### src/rtl/antilog2_unit.sv
// antilog2_unit: converts a log-domain value back to linear, out = 2^(+/-L).
//
// The fraction of L is consumed MSB first, one bit per cycle, by multiplying
// a Q2.30 accumulator by 2^(+/-2^-i) for every set fraction bit i. The
// integer part of L is then applied as a single barrel shift.
//
// Parameters:
//   FRAC_ITERS  fraction bits processed, 1..27 (lower bits are ignored)
//   OUT_W       output width
//   OUT_FRAC    output fraction bits (OUT_FRAC < OUT_W, OUT_FRAC <= 30)
//
// Ports:
//   clk        clock, rising edge
//   rst        synchronous reset, active low
//   in_valid   input word valid
//   in_ready   unit idle and able to accept an input
//   in_log     |L| in Q5.27
//   in_sign    1: result is 2^-|L|
//   in_zero    1: operand is linear zero, result forced to 0
//   out_valid  result valid, held until out_ready
//   out_ready  downstream accepts the result
//   out_data   unsigned result, Q(OUT_W-OUT_FRAC).OUT_FRAC
//   out_sat    result saturated to all-ones
//
// Build option:
//   ANTILOG2_ROUND_EN  when defined, the final shift rounds to nearest
//                      (ties up) and saturates on carry out of OUT_W;
//                      otherwise it truncates toward zero.
module antilog2_unit #(
  parameter int FRAC_ITERS = 16,
  parameter int OUT_W      = 32,
  parameter int OUT_FRAC   = 16
) (
  input  logic             clk,
  input  logic             rst,
  input  logic             in_valid,
  output logic             in_ready,
  input  logic [31:0]      in_log,
  input  logic             in_sign,
  input  logic             in_zero,
  output logic             out_valid,
  input  logic             out_ready,
  output logic [OUT_W-1:0] out_data,
  output logic             out_sat
);

  localparam int S       = 30 - OUT_FRAC;  // Q2.30 -> output fraction alignment
  localparam int INT_LIM = OUT_W - OUT_FRAC;
  localparam int WIDE    = OUT_W + 64;

  // Integer square root, used only at elaboration to build the ROMs.
  function automatic logic [63:0] isqrt128(input logic [127:0] v);
    logic [63:0]  r;
    logic [127:0] t;
    r = '0;
    for (int b = 63; b >= 0; b--) begin
      t = {64'd0, (r | (64'd1 << b))};
      if (t * t <= v) r = r | (64'd1 << b);
    end
    return r;
  endfunction

  // 2^(+/-2^-i) in Q2.30, truncated. Square roots are taken in Q.60 so the
  // repeated-root error stays far below the final Q2.30 LSB.
  function automatic logic [31:0] k_const(input int i, input logic neg);
    logic [127:0] k;
    k = {64'd0, isqrt128(128'd1 << 121)};
    for (int j = 2; j <= i; j++) k = {64'd0, isqrt128(k << 60)};
    if (neg) k = (128'd1 << 120) / k;
    return 32'(k >> 30);
  endfunction

  typedef enum logic [1:0] {IDLE, ITER, SHIFT, DONE} state_t;

  state_t           state_q, state_d;
  logic [31:0]      log_q, log_d;
  logic             sign_q, sign_d;
  logic             zero_q, zero_d;
  logic [31:0]      acc_q, acc_d;
  logic [4:0]       idx_q, idx_d;
  logic [OUT_W-1:0] data_q, data_d;
  logic             sat_q, sat_d;

  // Constant ROMs, indexed by i-1; entries past FRAC_ITERS are never selected.
  logic [31:0] kpos_rom [32];
  logic [31:0] kneg_rom [32];

  for (genvar gi = 0; gi < 32; gi++) begin : g_rom
    if (gi < FRAC_ITERS) begin : g_used
      localparam logic [31:0] KP = k_const(gi + 1, 1'b0);
      localparam logic [31:0] KN = k_const(gi + 1, 1'b1);
      assign kpos_rom[gi] = KP;
      assign kneg_rom[gi] = KN;
    end else begin : g_unused
      assign kpos_rom[gi] = '0;
      assign kneg_rom[gi] = '0;
    end
  end

  logic [4:0]  rom_idx;
  logic [4:0]  bit_pos;
  logic [31:0] k_sel;
  logic [63:0] prod;

  assign rom_idx = idx_q - 5'd1;
  assign bit_pos = 5'd27 - idx_q;
  assign k_sel   = sign_q ? kneg_rom[rom_idx] : kpos_rom[rom_idx];
  assign prod    = {32'd0, acc_q} * {32'd0, k_sel};

  // Final scaling by the integer part.
  logic [4:0]       n_int;
  logic [6:0]       neg_tot;
  logic [WIDE-1:0]  pos_res, neg_res;
  logic [OUT_W-1:0] shift_data;
  logic             shift_sat;

  assign n_int   = log_q[31:27];
  assign neg_tot = 7'(n_int) + 7'(S);

  always_comb begin
`ifdef ANTILOG2_ROUND_EN
    pos_res = ((WIDE'(acc_q) << n_int) + ((WIDE'(1) << S) >> 1)) >> S;
    neg_res = (WIDE'(acc_q) + ((WIDE'(1) << neg_tot) >> 1)) >> neg_tot;
`else
    pos_res = (WIDE'(acc_q) << n_int) >> S;
    neg_res = WIDE'(acc_q) >> neg_tot;
`endif
  end

  always_comb begin
    shift_data = '0;
    shift_sat  = 1'b0;
    if (zero_q) begin
      shift_data = '0;
    end else if (!sign_q) begin
      // Rounding can also carry past OUT_W, so the upper bits are checked.
      if (int'(n_int) >= INT_LIM || pos_res[WIDE-1:OUT_W] != '0) begin
        shift_data = '1;
        shift_sat  = 1'b1;
      end else begin
        shift_data = pos_res[OUT_W-1:0];
      end
    end else if (neg_tot < 7'd62) begin
      shift_data = OUT_W'(neg_res);
    end
  end

  always_comb begin
    state_d = state_q;
    log_d   = log_q;
    sign_d  = sign_q;
    zero_d  = zero_q;
    acc_d   = acc_q;
    idx_d   = idx_q;
    data_d  = data_q;
    sat_d   = sat_q;
    case (state_q)
      IDLE: begin
        if (in_valid) begin
          log_d   = in_log;
          sign_d  = in_sign;
          zero_d  = in_zero;
          acc_d   = 32'h4000_0000;
          idx_d   = 5'd1;
          state_d = ITER;
        end
      end
      ITER: begin
        // A zero operand skips the multiplies; its single ITER slot fixes
        // the zero-case latency at two cycles.
        if (zero_q) begin
          state_d = SHIFT;
        end else begin
          if (log_q[bit_pos]) acc_d = 32'(prod >> 30);
          if (idx_q == 5'(FRAC_ITERS)) state_d = SHIFT;
          else                          idx_d   = idx_q + 5'd1;
        end
      end
      SHIFT: begin
        data_d  = shift_data;
        sat_d   = shift_sat;
        state_d = DONE;
      end
      DONE: begin
        if (out_ready) state_d = IDLE;
      end
      default: state_d = IDLE;
    endcase
  end

  always_ff @(posedge clk) begin
    if (!rst) begin
      state_q <= IDLE;
      log_q   <= '0;
      sign_q  <= 1'b0;
      zero_q  <= 1'b0;
      acc_q   <= '0;
      idx_q   <= '0;
      data_q  <= '0;
      sat_q   <= 1'b0;
    end else begin
      state_q <= state_d;
      log_q   <= log_d;
      sign_q  <= sign_d;
      zero_q  <= zero_d;
      acc_q   <= acc_d;
      idx_q   <= idx_d;
      data_q  <= data_d;
      sat_q   <= sat_d;
    end
  end

  assign in_ready  = (state_q == IDLE);
  assign out_valid = (state_q == DONE);
  assign out_data  = data_q;
  assign out_sat   = sat_q;

endmodule

### config.mk
export PLATFORM = asap7
export DESIGN_NAME = antilog2_unit
export DESIGN_NICKNAME = d
export VERILOG_FILES = /design/src/rtl/antilog2_unit.sv
export SDC_FILE = /design/constraint.sdc
export NUM_CORES = 2
export LEC_CHECK = 0
export ABC_AREA = 1
export ABC_CLOCK_PERIOD_IN_PS = 2940
export BUFFER_PORTS_ARGS = -buffer_cell BUFx2_ASAP7_75t_R
export CORE_MARGIN = 0.5
export CORE_UTILIZATION = 60
export CORNER = TC
export CTS_CLUSTER_DIAMETER = 50
export CTS_CLUSTER_SIZE = 30
export DETAILED_ROUTE_END_ITERATION = 10
export HOLD_SLACK_MARGIN = 5.0
export PLACE_DENSITY_LB_ADDON = 0.25
export SYNTH_ARGS = -nofsm -noshare
export SYNTH_HDL_FRONTEND = slang
export SYNTH_SLANG_ARGS = --single-unit
### constraint.sdc
# times in ps, capacitances in fF
create_clock -name clk -period 2940 [get_ports clk]
set_input_delay 147 -clock clk [delete_from_list [all_inputs] [get_ports clk]]
set_output_delay 147 -clock clk [all_outputs]
set_load 2 [all_outputs]
==> out/summary.txt <==
Num rows = 114
Boundary Pins = 73
Post-synthesis sequential area ratio = 0.0538
TritonCTS clock tree = done
Required time at the worst-slack endpoint = 2998 ps
Antenna diode instance count = 0
Most congested layer reported by global routing = M2
Period Utilization, post-route = 0.498
CP max stage delay = 125 ps
Critical path class = register to register
Achievable Freq = 684 MHz
Number of warnings reported in the yosys synthesis log = 1
Total clock sinks = 106
Pin count of the biggest net entering global routing = 68
Global routing M2 resource utilization = 0.400
Total overflow reported by the global router = 0
Cell area reported after detailed placement = 573 um2
Tightest Hold Check Type = register to register
Accumulated negative setup slack = 0 ps
Status = completed
Chip Height = 31.9 um
Worst Slack Setup Final = 1477 ps
RSZ-0062 raised after global routing = false
Initial standard-cell utilization of the core = 0.604
Total global-route track usage = 0.178
Worst-path fanout max = 51
Cell repeated most along the worst path = INVx1
Quantity of hold-fixing buffers added after cts = 0
Predominant post-synthesis flop cell = DFFHQNx1
Flip-flop and latch count after synthesis = 106
Proportion of synthesized flip-flops having asynchronous set or reset = 0
Clock edge transition at the registers on the reported setup and hold paths = 26 ps
Total half-perimeter wirelength after legalization and detailed placement = 11.4 mm
Cell count after synthesis = 5734
Slew headroom = 0.183
Skew-Pair Late Insertion Delay = 67 ps
M4 layer usage reported by global route = 0.0800
Power density relative to cell area = 341 nW/um2
Number of endpoints with negative hold slack in the final report = 0
Average via count per standard cell = 7.39
Drt first-iter violations = 1054
Fin crit period = 1463 ps
Placer's final routability congestion estimate = 0.637
IR Drop Worst-Case VDD = 0.392 mV
Launching element type of the critical path = register
Number of DRC violations after detailed routing = 0
Max-capacitance violation count = 0
Die Outline Area = 1020 um2
Relative area change from synthesis to final layout = 0.338%
Crit path from = idx_q[3]$_SDFFE_PN0P_
Routed length per instance = 2.52 um
Synthesized net count = 6593
FF-to-FF path depth = 34
Launch point of the worst reg-to-reg path = idx_q[3]$_SDFFE_PN0P_
R2R Path End = acc_q[28]$_SDFFE_PN0P_
Worst setup path endpoint = acc_q[28]$_SDFFE_PN0P_
Endpoint arrival time on the critical path = 1520 ps
Post-detailed-routing wire length = 14.8 mm
Yosys cell types = 35
Number of setup buffers added after CTS = 0
Post-detailed-route count of antenna-violating nets = 0
Cell area after layout = 576 um2
Main area contributors after synthesis = FAx1, INVx1, AND2x2
Via count of the routed design = 43500
Share of final-layout standard cells stronger than drive strength 1 = 0.238
Cell type with the largest total area after synthesis = FAx1
Reg2Reg Setup Slack = 1477 ps
Type of element capturing the critical path = register
First-pass DRT Iterations = 5
Slowest CP cell = DFFHQNx1
CTS buffer count = 9
Wire length of the first global-routing pass = 22.7 mm
Number of nets in the layout = 6454
Root Buffer = BUFx8
Leakage power = 615 nW
Port-buffer cells = 72
Post-CTS Resized = 0
Measured slew at the worst slew-check pin = 261 ps
Die width = 31.9 um
H-tree depth reported by CTS = 3
Final setup skew = 6.47 ps
Core area = 951 um2
Endpoints failing setup = 0
Largest buffer count on any clock path = 2
Dpl ws = 1513 ps
Area of the mapped netlist = 574 um2
M3 Use GR = 0.360
Max Slew Vio Count = 0
Number of global-route vias before repair = 40700
Mapped Avg Cell Area = 0.100 um2
Worst hold slack after final layout = 58.4 ps
Share of Yosys cell area claimed by the top area cell type = 0.292
area by class of cell:
class,count,area (um2)
Sequential cell,106,31.0
Timing Repair Buffer,145,11.6
Inverter,1722,75.5
Clock buffer,9,1.57
Fill cell,5547,374
Multi-Input combinational cell,3611,447
Tap cell,286,8.34
Clock inverter,7,1.92
worst min path at each step:
stage	cells past startpoint	startpoint	end
2_1_floorplan	1	out_data[1]$_SDFFE_PN0P_	out_data[1]$_SDFFE_PN0P_
3_3_place_gp	1	out_data[1]$_SDFFE_PN0P_	out_data[1]$_SDFFE_PN0P_
3_5_place_dp	1	out_data[1]$_SDFFE_PN0P_	out_data[1]$_SDFFE_PN0P_
4_1_cts	1	out_data[1]$_SDFFE_PN0P_	out_data[1]$_SDFFE_PN0P_
5_1_grt	1	out_data[1]$_SDFFE_PN0P_	out_data[1]$_SDFFE_PN0P_
6_report	1	out_data[1]$_SDFFE_PN0P_	out_data[1]$_SDFFE_PN0P_
report_power, final:
part | switching, mW | internal, mW
clock | 0.0210 | 0.0129
sequential | 0.00318 | 0.0479
combinational | 0.0782 | 0.0328
total | 0.102 | 0.0936
layout by cell type, fill, tap and decap left out, drive strengths merged, types with 4 or more instances in the layout:
cell,instances
OR3,33
AO22,50
AOI221,8
OR2,14
AND2,735
AND3,113
BUF,154
NOR2,580
AO21,332
AOI21,145
MAJ,4
INV,1724
OA211,18
OA21,139
NAND3,8
XOR2,228
NAND2,194
AO32,30
AND4,7
AO221,23
FA,821
DFFHQN,106
CKINVDC,5
XNOR2,22
OAI21,93
synth_stat cells (all sizes together), types with 14 or more instances:
master,number
AO32,30
AND2,735
XNOR2,22
NOR2,580
OAI21,93
DFFHQN,106
OA21,139
AO22,50
OR2,14
OR3,33
AO221,23
NAND2,194
XOR2,228
AO21,332
FA,821
AOI21,145
INV,1722
AND3,113
BUF,295
OA211,18
through the flow:
stage	std cells	util	power, mW
floorplan	5734	-	0.149
global placement	5870	0.603	0.162
detailed placement	5870	0.603	0.162
CTS	5886	0.606	0.195
global route	5886	0.606	0.201
finish	5886	0.606	0.197
worst max-delay path: cells and delay by family (launching register included):
kind | cells | cell delay [ps]
fa+ha+maj | 7 | 389
simple gates | 8 | 384
compound gates | 9 | 222
buf+inv | 8 | 215
flops | 1 | 125
xor+xnor | 2 | 100
layer usage:
layer | vias up | share of wire | routed length (um)
M1 | 14500 | - | -
M2 | 24400 | 0.28 | 4200
M3 | 4112 | 0.49 | 7220
M4 | 403 | 0.20 | 2910
M5 | 30 | 0.030 | 442
M6 | 0 | 0.0028 | 42
M7 | - | 0 | 0
cell families after synthesis:
kind of cell    after synthesis  synth area share
fa+ha+maj                   825             0.293
buf+inv                    2017             0.169
flops                       106            0.0538
compound gates              848             0.156
xor+xnor                    250            0.0698
simple gates               1688             0.259
sequential cells by signal, indices dropped and copies added, names as in the netlist:
name,count
zero_q,1
out_sat,1
idx_q,5
state_q,2
sign_q,1
log_q,32
out_data,32
acc_q,32
Note: power is estimated with default switching activity, not from simulation.
